File: src/rtl/alu32_pkg.sv
// ----------------------------------------------------------------------------
// alu32_pkg
// Shared definitions for the ALU32 field packing path:
//   - field select encodings (low / high part of the operand)
//   - width decode for the 5-bit field length (0 encodes a full 32-bit field)
//   - packer FSM state type
// ----------------------------------------------------------------------------
package alu32_pkg;

   localparam int DATA_W = 32;
   localparam int ACC_W  = 64;

   // Control bit 31: which end of the operand the field is cut from.
   localparam logic SEL_LOW  = 1'b1;
   localparam logic SEL_HIGH = 1'b0;

   // ACCUM: collecting fields. DRAIN: a flush is pending, input is blocked
   // until the final partial word has been handed over.
   typedef enum logic {
      ACCUM = 1'b0,
      DRAIN = 1'b1
   } pack_state_t;

   // Field length n in 1..31 is literal; n = 0 stands for 32.
   function automatic logic [5:0] decode_width(input logic [4:0] n);
      return (n == 5'd0) ? 6'd32 : {1'b0, n};
   endfunction

endpackage

File: src/rtl/field_select32.sv
// ----------------------------------------------------------------------------
// field_select32
// Purely combinational field extractor. Cuts a w-bit field out of a 32-bit
// operand, from either the low or the high end, and returns it right-aligned
// and zero-extended together with its width.
// Ports:
//   data  in  32  source operand
//   ctrl  in  32  [31] select (SEL_LOW/SEL_HIGH), [4:0] length (0 = 32)
//   f     out 32  extracted field, right-aligned, upper bits zero
//   w     out  6  field width, 1..32
// ----------------------------------------------------------------------------
module field_select32
   import alu32_pkg::*;
(
   input  logic [31:0] data,
   input  logic [31:0] ctrl,
   output logic [31:0] f,
   output logic [5:0]  w
);

   logic [31:0] low_mask;

   // Bits [30:5] of the control word carry no meaning for this unit.
   logic unused_ctrl_bits;
   assign unused_ctrl_bits = ^ctrl[30:5];

   always_comb begin
      // NOTE: every output of a combinational block gets a default first, so
      // no path through the block leaves a signal unassigned (no latch).
      w        = decode_width(ctrl[4:0]);
      low_mask = '1;
      f        = data;

      // A 32-bit field keeps the full mask; shifting by 32 is avoided.
      if (w != 6'd32) begin
         low_mask = (32'd1 << w) - 32'd1;
      end

      if (ctrl[31] == SEL_LOW) begin
         f = data & low_mask;
      end else begin
         // High select: the logical right shift brings data[31:32-w] down to
         // bit 0 and fills the top with zeros.
         f = data >> (6'd32 - w);
      end
   end

endmodule

File: src/rtl/field_packer32.sv
// ----------------------------------------------------------------------------
// field_packer32
// Streaming bit-field packer. Fields cut from 32-bit operands are appended
// LSB-first into a 64-bit accumulator; each time 32 bits are available a
// dense word is offered downstream. A field tagged with In_Flush closes the
// packet: the remaining bits are emitted zero-padded with Out_Last set.
// Ports:
//   CLK        in   1  clock, rising edge
//   RST_N      in   1  asynchronous active-low reset
//   In_Valid   in   1  field present
//   In_Ready   out  1  packer accepts a field this cycle
//   In_Data    in  32  source operand
//   In_Ctrl    in  32  [31] 1 = low bits, 0 = high bits; [4:0] length, 0 = 32
//   In_Flush   in   1  field is the last of its packet (qualified by In_Valid)
//   Out_Valid  out  1  word available
//   Out_Ready  in   1  consumer takes the word
//   Out_Data   out 32  packed word, unused upper bits zero
//   Out_Last   out  1  final word of a flushed packet
//   Out_Bits   out  6  valid bits in Out_Data when Out_Last, otherwise 32
// ----------------------------------------------------------------------------
module field_packer32
   import alu32_pkg::*;
(
   input  logic        CLK,
   input  logic        RST_N,
   input  logic        In_Valid,
   output logic        In_Ready,
   input  logic [31:0] In_Data,
   input  logic [31:0] In_Ctrl,
   input  logic        In_Flush,
   output logic        Out_Valid,
   input  logic        Out_Ready,
   output logic [31:0] Out_Data,
   output logic        Out_Last,
   output logic [5:0]  Out_Bits
);

   pack_state_t state, state_next;

   // Accumulator: bits at index >= fill are kept at zero, so appending a new
   // field is a plain OR at offset fill.
   logic [ACC_W-1:0] acc, acc_next, acc_shift;
   logic [5:0]       fill, fill_next, fill_shift;

   logic [31:0] field;
   logic [5:0]  field_w;
   logic        in_fire;
   logic        out_fire;

   field_select32 u_select (
      .data (In_Data),
      .ctrl (In_Ctrl),
      .f    (field),
      .w    (field_w)
   );

   assign in_fire  = In_Valid && In_Ready;
   assign out_fire = Out_Valid && Out_Ready;

   // ---------------------------------------------------------------- state reg
   // NOTE: clocked blocks use non-blocking assignments only, so every register
   // samples the values from before the edge regardless of block ordering.
   always_ff @(posedge CLK or negedge RST_N) begin
      if (!RST_N) begin
         state <= ACCUM;
      end else begin
         state <= state_next;
      end
   end

   // --------------------------------------------------------------- next state
   always_comb begin
      state_next = state;
      case (state)
         ACCUM:   if (in_fire && In_Flush)  state_next = DRAIN;
         DRAIN:   if (out_fire && Out_Last) state_next = ACCUM;
         default: state_next = ACCUM;
      endcase
   end

   // ------------------------------------------------------------------ outputs
   // Out_Valid depends on registered state only; In_Ready looks at Out_Ready
   // so a full word can be drained and a new field taken in the same cycle.
   always_comb begin
      Out_Valid = (fill >= 6'd32) || (state == DRAIN);
      Out_Last  = (state == DRAIN) && (fill <= 6'd32);
      Out_Data  = acc[31:0];
      Out_Bits  = Out_Last ? fill : 6'd32;
      In_Ready  = (state == ACCUM) && ((fill < 6'd32) || Out_Ready);
   end

   // ----------------------------------------------------------------- datapath
   // Output shift first, then append. In ACCUM an input transfer implies the
   // post-shift fill is below 32, so fill_next tops out at 31 + 32 = 63.
   always_comb begin
      acc_shift  = acc;
      fill_shift = fill;
      if (out_fire) begin
         acc_shift  = {32'd0, acc[63:32]};
         fill_shift = (fill >= 6'd32) ? (fill - 6'd32) : 6'd0;
      end

      acc_next  = acc_shift;
      fill_next = fill_shift;
      if (in_fire) begin
         acc_next  = acc_shift | ({32'd0, field} << fill_shift);
         fill_next = fill_shift + field_w;
      end
   end

   // NOTE: the accumulator is cleared on reset as well as fill; the zero-above-
   // fill invariant the append relies on must hold from the first field.
   always_ff @(posedge CLK or negedge RST_N) begin
      if (!RST_N) begin
         acc  <= '0;
         fill <= '0;
      end else begin
         acc  <= acc_next;
         fill <= fill_next;
      end
   end

endmodule
File: config.mk
export PLATFORM = ihp-sg13g2
export DESIGN_NAME = field_packer32
export DESIGN_NICKNAME = d
export VERILOG_FILES = /design/src/rtl/alu32_pkg.sv /design/src/rtl/field_select32.sv /design/src/rtl/field_packer32.sv
export SDC_FILE = /design/constraint.sdc
export NUM_CORES = 1
export LEC_CHECK = 0
export BUFFER_PORTS_ARGS = -buffer_cell sg13g2_buf_2
export CORE_MARGIN = 17
export CORE_UTILIZATION = 40
export DETAILED_ROUTE_END_ITERATION = 7
export HOLD_SLACK_MARGIN = 0.03
export PLACE_DENSITY = 0.64
export SLEW_MARGIN = 20
export SYNTH_ARGS = -nofsm -noshare
export SYNTH_HDL_FRONTEND = slang
export SYNTH_SLANG_ARGS = --single-unit
File: constraint.sdc
create_clock -name CLK -period 2.5 [get_ports CLK]
set_clock_uncertainty 0.05 [all_clocks]
set_input_delay 0.375 -clock CLK [delete_from_list [all_inputs] [get_ports CLK]]
set_output_delay 0.375 -clock CLK [all_outputs]
set_load 0.1 [all_outputs]
### Yosys cells after proc, flatten, opt, wreduce, memory -nomap -nowiden

Cells that the tools add are included.

* flip-flop bits (word level): 71
* output and inout port bits: 41
* word-level logic and storage cells: 38

* $lt $le $gt $ge: 3
* reductions and logical operators: 9
* add/subtract/negate cells: 4
* bitwise gates (word level): 3
* equal/unequal tests: 1
* multiplexer cells: 12
* shift operators: 3

Operators by type and width (count)
* $mux 64: 2
* $mux 32: 2
* $or 64x64->64: 1
* $shl 32x6->64: 1
* $and 32x32->32: 1
* $shl 1x6->32 const A: 1
* $shr 32x6->32: 1
* $sub 32x1->32 const B: 1
* $mux 6: 5
* $add 6x6->6: 1
* $ge 6x6->1 const B: 1
* $le 6x6->1 const B: 1
* $logic_and 1x1->1: 6
* $lt 6x6->1 const B: 1
* $ne 6x6->1 const B: 1
* $sub 6x6->6 const A: 1
* $sub 6x6->6 const B: 1
* $logic_not 5->1: 1
* $logic_or 1x1->1: 2
* $mux 1: 2
* $pmux 1 s2: 1
* $not 1->1: 1

### Depth between registers and ports, before layout

Gate-level depths: netlist of run 1.

* depth after elaboration: 10
* depth in mapped cells: 15

### By module

Synthesis of run 1 repeated with hierarchy kept, for this count alone.

* cells, all modules: 1167
* area, all modules: 15492.4 um^2

By module, submodules not included
* field_packer32: times used 1, cells each 814, sequential area each 3478.2 um^2, area each 11000.5 um^2
* field_select32: times used 1, cells each 353, sequential area each 0.0 um^2, area each 4491.9 um^2

### Worst setup path after synthesis of run 1

Ideal clock, no wire load.

* path type: in2reg
* from: input Out_Ready
* to: register acc[20]
* cell stages on the path: 10
* library setup time: 0.128 ns
* slack: 0.259 ns
* path buffers: 3
* data required time: 2.322 ns
* arrival time: 2.063 ns
* path through: buf_2 -> nor2b_1 -> nor2_1 -> and2_1 -> buf_1 -> nand2_1 -> nor2_1 -> buf_1 -> a221oi_1 -> o21ai_1

* elaborated cells between the ends (all ways): 9
* classes of those cells: shift: 1; mux: 3; bitwise: 1; reduce/logical: 4

RTL lines
* from (decl): RTL line field_packer32.sv:32 `input logic Out_Ready,`
* $logic_or 1x1->1: RTL line field_packer32.sv:89 `In_Ready = (state == ACCUM) && ((fill < 6'd32) || Out_Ready);`
* $logic_and 1x1->1: RTL line field_packer32.sv:89
* net In_Ready: RTL line field_packer32.sv:27 `output logic In_Ready,`
* $logic_and 1x1->1: RTL line field_packer32.sv:57 `assign in_fire = In_Valid && In_Ready;`
* $mux 64: RTL line field_packer32.sv:105 `if (in_fire) begin`
* net acc_next[20]: RTL line field_packer32.sv:42 `logic [ACC_W-1:0] acc, acc_next, acc_shift;`
* to (signal assigned): RTL line field_packer32.sv:118 `acc <= acc_next;`
* to (decl): RTL line field_packer32.sv:42

The timed path passes the listed nets, and every way through them passes these cells.

### Worst setup path after layout of run 1

* from: input In_Ctrl[2]
* to: register acc[33]

* longest elaborated chain between the ends: 10
* elaborated cells between the ends (all ways): 13
* classes of those cells: add/sub: 2; eq/ne: 1; shift: 3; mux: 4; bitwise: 2; reduce/logical: 1

Ends and longest elaborated chain
* from (decl): RTL line field_packer32.sv:29 `input logic [31:0] In_Ctrl,`
* $logic_not 5->1: RTL line alu32_pkg.sv:26 `return (n == 5'd0) ? 6'd32 : {1'b0, n};`
* $mux 6 (*): RTL line alu32_pkg.sv:26
* $shl 1x6->32: RTL line field_select32.sv:36 `low_mask = (32'd1 << w) - 32'd1;`
* $sub 32x1->32: RTL line field_select32.sv:36
* $mux 32: RTL line field_select32.sv:35 `if (w != 6'd32) begin`
* $and 32x32->32: RTL line field_select32.sv:40 `f = data & low_mask;`
* $mux 32 (*): RTL line field_select32.sv:39 `if (ctrl[31] == SEL_LOW) begin`
* $shl 32x6->64 (*): RTL line field_packer32.sv:106 `acc_next = acc_shift | ({32'd0, field} << fill_shift);`
* $or 64x64->64 (*): RTL line field_packer32.sv:106
* $mux 64 (*): RTL line field_packer32.sv:105
* net acc_next[33]: RTL line field_packer32.sv:42

Mark *: on every way through the listed nets, which the timed path passes. The rest lies on a longest branch.

==> results of run 1 <==
Yosys cell counts (43+ instances only):
cell      number  area, sq um
o21ai_1       82          744
mux4_1        50         1910
mux2_1        57         1030
nand4_1       43          468
nand2_1      106          769
buf_1        100          726
a22oi_1       64          694
nor2_1        54          392
and2_1        51          463
a221oi_1      55          798
dfrbpq_1      71         3480
inv_1         43          234
a21oi_1       50          454
registers in the layout, summed over array words and instances, names as in the netlist:
register,cells
state,1
acc,64
fill,6
path summary, 6_finish.rpt:
| kind | startpoint | endpoint | slack (ns) | cells after the start |
|---|---|---|---|---|
| max | In_Ctrl[2] | acc[33] | 0.13 | 14 |
| min | In_Flush | state | 0.22 | 3 |
| max reg2reg | state | acc[25] | 0.28 | 12 |
| min reg2reg | acc[63] | acc[63] | 0.23 | 1 |
| max in group asynchronous | RST_N | acc[2] | 1.51 | 4 |
| min in group asynchronous | RST_N | acc[56] | 0.25 | 1 |
kinds of logic after synthesis:
group	Yosys count	synth area share, %
muxes	108	18.4
and+or+nand+nor	462	27.2
DFF	71	21.7
buffers and inverters	204	11.3
xor gates and xnor gates	14	1.27
AOI/OAI and AO/OA	293	20.1
cell type report:
cell class	instances	share of cell area (%)
multi-input cells	877	56.6
repair buffers	423	19.6
flip-flops and latches	71	18.3
clock buffers	17	3.94
inverters	43	1.23
clock inverters	9	0.258
worst max-delay path, stage by stage:
cell	delay (ns)
buf_2	0.10
buf_1	0.14
buf_1	0.21
nand3_1	0.13
nand3_1	0.09
nand4_1	0.19
and4_1	0.17
a221oi_1	0.26
buf_2	0.17
nor3_1	0.04
nor4_1	0.22
buf_2	0.14
nand4_1	0.15
a22oi_1	0.10
power groups by stage:
stage | sequential, mW | combinational [mW] | clock, mW
floorplan | 2.28 | 3.85 | 0
global placement | 2.37 | 5.23 | 0
detailed placement | 2.38 | 5.27 | 0
CTS | 2.37 | 5.29 | 1.38
global route | 2.41 | 5.71 | 1.44
finish | 2.36 | 5.33 | 1.36
per-layer routing:
metal	track usage [%]	up-vias	routed length [microns]
Metal1	-	4924	-
Metal2	26.4	4811	21100
Metal3	17.6	484	20900
Metal4	0.817	0	3620
Metal5	0	-	0
per-stage QoR:
| stage | utilization, % | hold slack, ns |
|---|---|---|
| floorplan | - | 0.205 |
| global placement | 46.4 | 0.218 |
| detailed placement | 46.4 | 0.221 |
| CTS | 48.4 | 0.202 |
| global route | 48.4 | 0.214 |
| finish | 48.4 | 0.222 |
==> metrics.md, run 1 <==
| Metric | Value |
|---|---|
| Combinational share of power | `58.9%` |
| CP arrival | `2.48 ns` |
| Share of power burned in registers | `26.1%` |
| # Taps | `0` |
| Vias in the first global route | `10056` |
| Commonest non-fill, non-tap cell in the layout | `buf_1` |
| # fillers | `2355` |
| Number of I/O pins | `110` |
| Failing checks | `fanout limit` |
| # rows | `52` |
| Power share of the clock group | `15.0%` |
| WS Path Type | `primary input to flop` |
| Switching share of power | `43.1%` |
| Placed Cells | `1414` |
| Mapped Area | `0.0160 sq mm` |
| Max Buffers Root-to-Sink | `2` |
| Required time worst endpoint | `2.61 ns` |
| Worst-Margin Slew | `0.386 ns` |
| Ys Warns | `1` |
| Clock Latency Late Sink | `0.29 ns` |
| Cell-internal power | `5.15 mW` |
| DP Area | `0.0182 sq mm` |
| Crit path max fanout | `8` |
| CP startpoint kind | `primary input` |
| Final instance area | `0.0190 sq mm` |
| Pin count of the biggest net entering global routing | `17` |
| CTS root buf | `buf_8` |
| Core ar. | `0.0392 sq mm` |
| Max_cap viols | `0` |
| Status | `finished, violations left` |
| Mean Syn Cell Area | `13.9 sq um` |
| Sum Neg Setup Slack | `0 ns` |
| RSZ-0062 raised after global routing | `no` |
| WL final | `45.6 mm` |
| Most frequent cells in the layout | `buf_1, buf_2, nand2_1, o21ai_1, dfrbpq_1` |
| Total CTS buffers | `17` |
| Total power draw | `9.05 mW` |
| Hold Vio Cnt, Final | `0` |
| DR DRC count | `0` |
| Switching power total | `3.90 mW` |
| Starting density of the core | `40.9%` |
| Vias | `10219` |
| Post-CTS Setup Inserts | `0` |
| Layout cell share with drive strength beyond 1 | `13.8%` |
| Initial antenna violation count | `0` |
| Post-CTS Hold Buffers | `0` |
| Final Max Tran Viols | `0` |
| Wirelength per Cell | `31.7 microns` |
| Main synth FF type | `dfrbpq_1` |
| Multi-input gate area | `0.0108 sq mm` |
| Syn Nets | `1221` |
| PortBufs | `83` |
| Fmax | `423 MHz` |
| Total iterations of the first detailed-routing run | `5` |
| HPWL Detailed | `38.8 mm` |
| Routed Antenna Nets | `0` |
| CTS H-Tree Depth | `4` |
| Peak supply drop | `15.5 mV` |
| Crit. End Element | `flop` |
| Non-Filler Instances | `1440` |
| Tcrit/Tclk final | `94.7%` |
| CTS clk-pin slew, worst paths | `0.03 ns` |
| Syn Inst Count | `1152` |
| Post_cts resized | `0` |
| Chip width | `234 microns` |
| DIE AREA | `0.0549 sq mm` |
| Max-slew headroom | `84.6%` |
| DIE HEIGHT | `234 microns` |
| FF+latch count, synth | `71` |
| P&R area growth vs syn | `18.4%` |
| Final setup vio count | `0` |
| Pre-CTS setup slack | `-0.0953 ns` |
| Period minus WS final | `2.37 ns` |
| CTS tree | `done` |
| GP Congestion | `0.551` |
| Initial DRC count | `859` |
| Sinks on the clock net | `71` |
| Leakage | `1380 nW` |
| Sequential cell area | `0.00348 sq mm` |
| Worst setup margin | `0.134 ns` |
| Post-synthesis sequential area ratio | `21.7%` |
| GRT Total Usage | `11.0%` |
| Global route total overflow | `0` |
| Pwr dens | `476 mW/mm^2` |
| First-pass GRT wire length | `70.1 mm` |
| Number of max-fanout violations in the final report | `1` |
| # diodes | `0` |
| Hold crit path type | `primary input to flop` |
| Vias/cell | `7.10` |
| Nets | `1502` |
| Distinct cells, synth | `36` |
(Power assumes the default switching activity.)
==> inputs of run 2 (changes only) <==
- ABC_AREA: unset -> 1
- PLACE_DENSITY: 0.64 -> 0.65
==> run 2 against run 1 <==
  * The flow still finishes with violations (fanout limit)
  * Core utilization fell by 0.22 points
  * Combinational power increased by 13%
  * Routed wire length fell by 9.4%
==> metrics.md, run 2 <==
| Metric | Value |
|---|---|
| CTS root buf | `buf_8` |
| Cell taking the most area after synthesis | `dfrbpq_1` |
| Wirelength per Cell | `24.7 microns` |
| CP arrival | `2.39 ns` |
| Routed Antenna Nets | `0` |
| Distinct cells, synth | `29` |
| Nets | `1737` |
| Tcrit/Tclk final | `90.7%` |
| Initial DRC count | `759` |
| PortBufs | `83` |
| Vias | `10477` |
| Pin count of the biggest net entering global routing | `17` |
| Core ar. | `0.0360 sq mm` |
| Largest register FFs | `64` |
| Synth top area share | `23.8%` |
| # diodes | `0` |
| Max-slew headroom | `85.6%` |
| DIE AREA | `0.0507 sq mm` |
| Total iterations of the first detailed-routing run | `5` |
| # Taps | `0` |
| DIE HEIGHT | `225 microns` |
| Post-CTS Setup Inserts | `0` |
| Initial antenna violation count | `0` |
| HPWL Detailed | `35.1 mm` |
| Status | `finished, violations left` |
| Pwr dens | `565 mW/mm^2` |
| Crit-path cells | `buf_2 > nor2_2 > xnor2_1 > buf_1 > nand3_1 > and2_1 > o21ai_1 > nand2_1 > nand3_1 > nand3_1 > buf_1 > nand3b_1 > nor2_1 > a21oi_1 > nand2_1 > nand2_1 > nand2_1` |
| Crit path top cell by count | `nand2_1` |
| Layout cell share with drive strength beyond 1 | `10.7%` |
| WL final | `41.3 mm` |
| First-pass GRT wire length | `64.0 mm` |
| Starting density of the core | `40.6%` |
| RSZ-0062 raised after global routing | `no` |
| Main synth FF type | `dfrbpq_1` |
| Period minus WS final | `2.27 ns` |
| # fillers | `2335` |
| Final setup vio count | `0` |
| Top reg by flops | `acc` |
| Commonest non-fill, non-tap cell in the layout | `nand2_1` |
| Syn Nets | `1481` |
| Ys Warns | `1` |
| Chip width | `225 microns` |
| Post-CTS Hold Buffers | `0` |
| Crit path max fanout | `8` |
| Required time worst endpoint | `2.62 ns` |
| Most common cell in the netlist | `nand2_1` |
| GRT Total Usage | `10.7%` |
| Number of max-fanout violations in the final report | `1` |
| CP bufs+invs | `3` |
| Worst-Margin Slew | `0.360 ns` |
| Most frequent cells after synthesis | `nand2_1, nand3_1, inv_1, nor2_1, buf_1` |
| Hold crit path type | `flop to flop` |
| Post-synthesis sequential area ratio | `23.8%` |
| # rows | `50` |
| DR DRC count | `0` |
| Final Max Tran Viols | `0` |
| Slowest CP cell | `xnor2_1` |
| Max Buffers Root-to-Sink | `2` |
| Worst setup margin | `0.231 ns` |
| CTS H-Tree Depth | `4` |
| Crit. End Element | `flop` |
| WS Path Type | `primary input to flop` |
| CTS clk-pin slew, worst paths | `0.03 ns` |
| P&R area growth vs syn | `18.6%` |
| Delay-heaviest family, CP | `simple AND/OR/NAND/NOR gates` |
| Clock Latency Late Sink | `0.29 ns` |
| CP startpoint kind | `primary input` |
| Fmax | `441 MHz` |
| Mapped Area | `0.0146 sq mm` |
| Pre-CTS setup slack | `-0.0574 ns` |
| Failing checks | `fanout limit` |
| FF+latch count, synth | `71` |
| GP Congestion | `0.560` |
| Vias in the first global route | `10126` |
| Hold Vio Cnt, Final | `0` |
| Hold WS | `0.227 ns` |
| Vias/cell | `6.25` |
| Global route total overflow | `0` |
| Most frequent cells in the layout | `nand2_1, nand3_1, buf_1, buf_2, inv_1` |
| Peak supply drop | `26.5 mV` |
| Post_cts resized | `0` |
| Largest cells by area after synthesis | `dfrbpq_1, nand3_1, nand2_1, nor2_1, o21ai_1` |
| Largest regs | `acc: 64 flops, fill: 6 flops, state: 1 flops` |
| Mean Syn Cell Area | `10.4 sq um` |
| Max_cap viols | `0` |
| Sinks on the clock net | `71` |
| Syn Inst Count | `1412` |
| Leakage | `1230 nW` |
| Total CTS buffers | `17` |
| Number of I/O pins | `110` |
| Crit-path max cell delay | `0.24 ns` |
| CTS tree | `done` |
[run 2: metal layers]
layer | routed length [microns] | global-route usage [%]
Metal5 | 19 | 0
Metal4 | 2670 | 0.422
Metal3 | 19900 | 18.4
Metal2 | 18800 | 24.6
[run 2: area by class of cell]
type / instances / area (sq um) / area share, %
Multi-Input combinational cell: 1128 / 9570 / 55.1
Sequential cell: 71 / 3480 / 20.0
Timing Repair Buffer: 356 / 2990 / 17.2
Clock buffer: 17 / 749 / 4.32
Inverter: 94 / 521 / 3.00
Clock inverter: 9 / 49.0 / 0.282
[run 2: stage by stage]
step / instances / cell area (sq um) / util [%] / power (mW) / setup TNS, ns
2_1_floorplan: 1412 / 14600 / - / 6.55 / 0
3_3_place_gp: 1649 / 16600 / 46.0 / 8.27 / -0.0521
3_5_place_dp: 1649 / 16600 / 46.0 / 8.34 / -0.282
4_1_cts: 1675 / 17400 / 48.2 / 9.76 / 0
5_1_grt: 1675 / 17400 / 48.2 / 10.4 / 0
6_report: 1675 / 17400 / 48.2 / 9.80 / 0
[run 2: worst register-to-register path, delay by kind of cell (launching register included)]
family	cells	stage delay, ns
flip-flops	1	0.20
AND/OR/NAND/NOR	12	1.08
buffers and inverters	4	0.49
AO/OA/AOI/OAI	1	0.10
[run 2: final timing paths]
path	start	end	slack (ns)	cells after the start
worst max-delay path	In_Ctrl[1]	acc[33]	0.23	17
worst min-delay path	acc[63]	acc[63]	0.23	2
worst max register to register	state	acc[45]	0.46	17
worst min register to register	acc[63]	acc[63]	0.23	2
max in group asynchronous	RST_N	acc[12]	1.44	4
min in group asynchronous	RST_N	acc[4]	0.25	1
[run 2: where the power goes]
| group | total (mW) | internal [mW] | switching [mW] |
|---|---|---|---|
| Sequential | 2.39 | 2.24 | 0.151 |
| Clock | 1.37 | 0.967 | 0.405 |
| Combinational | 6.04 | 1.86 | 4.17 |
[run 2: logic make-up (layout without fill, tap and decap cells)]
kind of cell | count (synthesis) | in the layout | share of synthesized area [%]
buf+inv | 213 | 476 | 10.8
simple gates | 987 | 987 | 55.8
flops | 71 | 71 | 23.8
xor+xnor | 10 | 10 | 0.992
compound gates | 131 | 131 | 8.61
==> inputs of run 3 (changes only) <==
- SETUP_SLACK_MARGIN: unset -> 0.3
==> run 3 against run 2 <==
  * The flow still finishes with violations (fanout limit)
  * Via count is 1.1% higher
  * Core utilization is 1.6 points higher
  * Clock power hardly changed
  * Die area stayed put
  * Routed wire length is 1.8% higher
  * Worst setup slack better by 0.045 ns
  * Register-to-register slack hardly changed
  * Cell area is 3.4% higher
  * Largest power group unchanged
==> metrics.md, run 3 (synthesized netlist as in run 2, its figures left out) <==
| Metric | Value |
|---|---|
| Total iterations of the first detailed-routing run | `4` |
| RSZ-0062 raised after global routing | `yes` |
| R2R Setup Slk | `0.47 ns` |
| Status | `finished, violations left` |
| DIE AREA | `0.0507 sq mm` |
| Crit path max fanout | `7` |
| Leakage | `1200 nW` |
| Pin count of the biggest net entering global routing | `17` |
| DIE HEIGHT | `225 microns` |
| P&R area growth vs syn | `22.6%` |
| Clock Latency Late Sink | `0.29 ns` |
| Chip width | `225 microns` |
| # rows | `50` |
| Hold crit path type | `flop to flop` |
| Switching power total | `4.87 mW` |
| Initial DRC count | `825` |
| DP Area | `0.0166 sq mm` |
| Max Buffers Root-to-Sink | `2` |
| Sum Neg Setup Slack | `0 ns` |
| Initial antenna violation count | `0` |
| Pwr dens | `562 mW/mm^2` |
| WL final | `42.1 mm` |
| Crit. End Element | `flop` |
| Non-Filler Instances | `1706` |
| Total power draw | `10.1 mW` |
| HPWL Detailed | `35.1 mm` |
| CP arrival | `2.35 ns` |
| Post-CTS Hold Buffers | `0` |
| Switching share of power | `48.3%` |
| Commonest non-fill, non-tap cell in the layout | `nand2_1` |
| Failing checks | `fanout limit` |
| Period minus WS final | `2.22 ns` |
| Final Max Tran Viols | `0` |
| Wirelength per Cell | `24.6 microns` |
| Max-slew headroom | `85.1%` |
| GRT Total Usage | `10.7%` |
| DR DRC count | `0` |
| Core ar. | `0.0360 sq mm` |
| First-pass GRT wire length | `64.0 mm` |
| Cell-internal power | `5.22 mW` |
| WS Path Type | `primary input to flop` |
| Combinational share of power | `62.7%` |
| Total CTS buffers | `17` |
| Required time worst endpoint | `2.62 ns` |
| Hold WS | `0.229 ns` |
| Core Util, Final | `49.8%` |
| Largest register FFs | `64` |
| # Taps | `0` |
| Vias in the first global route | `10127` |
| Peak supply drop | `24.7 mV` |
| Share of power burned in registers | `23.7%` |
| Vias | `10597` |
| PortBufs | `83` |
| Number of I/O pins | `110` |
| GP Congestion | `0.560` |
| Worst setup margin | `0.276 ns` |
| Final instance area | `0.0179 sq mm` |
| CTS H-Tree Depth | `4` |
| CTS tree | `done` |
| Fmax | `450 MHz` |
| Global route total overflow | `0` |
| Layout cell share with drive strength beyond 1 | `14.6%` |
| Final setup vio count | `0` |
| # diodes | `0` |
| Tcrit/Tclk final | `89.0%` |
| Pre-CTS setup slack | `-0.0574 ns` |
| Max_cap viols | `0` |
| CP startpoint kind | `primary input` |
| CTS clk-pin slew, worst paths | `0.03 ns` |
| Starting density of the core | `40.6%` |
| Hold Vio Cnt, Final | `0` |
| Most frequent cells in the layout | `nand2_1, nand3_1, buf_1, buf_2, inv_1` |
| Worst-Margin Slew | `0.375 ns` |
| Nets | `1768` |
| Power share of the clock group | `13.6%` |
| Placed Cells | `1649` |
| Vias/cell | `6.21` |
| Top reg by flops | `acc` |
| Number of max-fanout violations in the final report | `1` |
| CTS root buf | `buf_8` |
| Sinks on the clock net | `71` |
| Largest regs | `acc: 64 flops, fill: 6 flops, state: 1 flops` |
| Routed Antenna Nets | `0` |
==> run 3: power by group through the flow <==
| stage | Sequential [mW] | Combinational, mW | Clock [mW] |
|---|---|---|---|
| after floorplan | 2.35 | 4.20 | 0 |
| after global placement | 2.40 | 5.87 | 0 |
| after detailed placement | 2.41 | 5.94 | 0 |
| after CTS | 2.40 | 5.97 | 1.39 |
| after global routing | 2.43 | 6.84 | 1.44 |
| final | 2.39 | 6.33 | 1.37 |
==> run 3: path summary, 6_finish.rpt <==
kind                             from      end  cells after the start
setup / recovery           In_Ctrl[1]  acc[32]                     19
hold / removal                acc[63]  acc[63]                      2
setup reg to reg                state  acc[42]                     18
hold reg to reg               acc[63]  acc[63]                      2
max in group asynchronous       RST_N  acc[13]                      4
min in group asynchronous       RST_N   acc[4]                      1
==> run 3: what timing repair did <==
action | CTS | global route
resized for setup | 0 | 77
setup endpoints to repair | 11 | 57
pin swaps | 2 | 57
setup buffers | 3 | 28
gates cloned | 0 | 0
==> run 3: area by class of cell <==
type | instances | area [sq um]
inverter | 94 | 521
sequential | 71 | 3480
timing repair buffer | 387 | 3370
clock buffer | 17 | 749
clock inverter | 9 | 49.0
fill | 2315 | 18100
multi-input combinational | 1128 | 9770
==> run 3: routing by layer <==
metal   part of all wire [%]  GRT usage, %  vias up  wire [microns]
Metal1                     -             -     5289               -
Metal2                    45          24.6     4872           19100
Metal3                    48          18.4      432           20100
Metal4                   6.8         0.422        4            2850
Metal5                 0.093             0        -              39
==> run 3: worst max-delay path: stages <==
cell and delay, ns:
buf_16 0.06, nor2_2 0.15, buf_1 0.11, nand3_1 0.10
buf_1 0.10, nand3_1 0.05, nand3_1 0.14, nor3_2 0.17
buf_2 0.15, nand4_1 0.16, nand3_1 0.09, nand3_1 0.12
nand2_2 0.09, o21ai_1 0.17, nand2_1 0.08, nand3_1 0.09
nand2_1 0.06, nand2_1 0.05, nand2_1 0.04
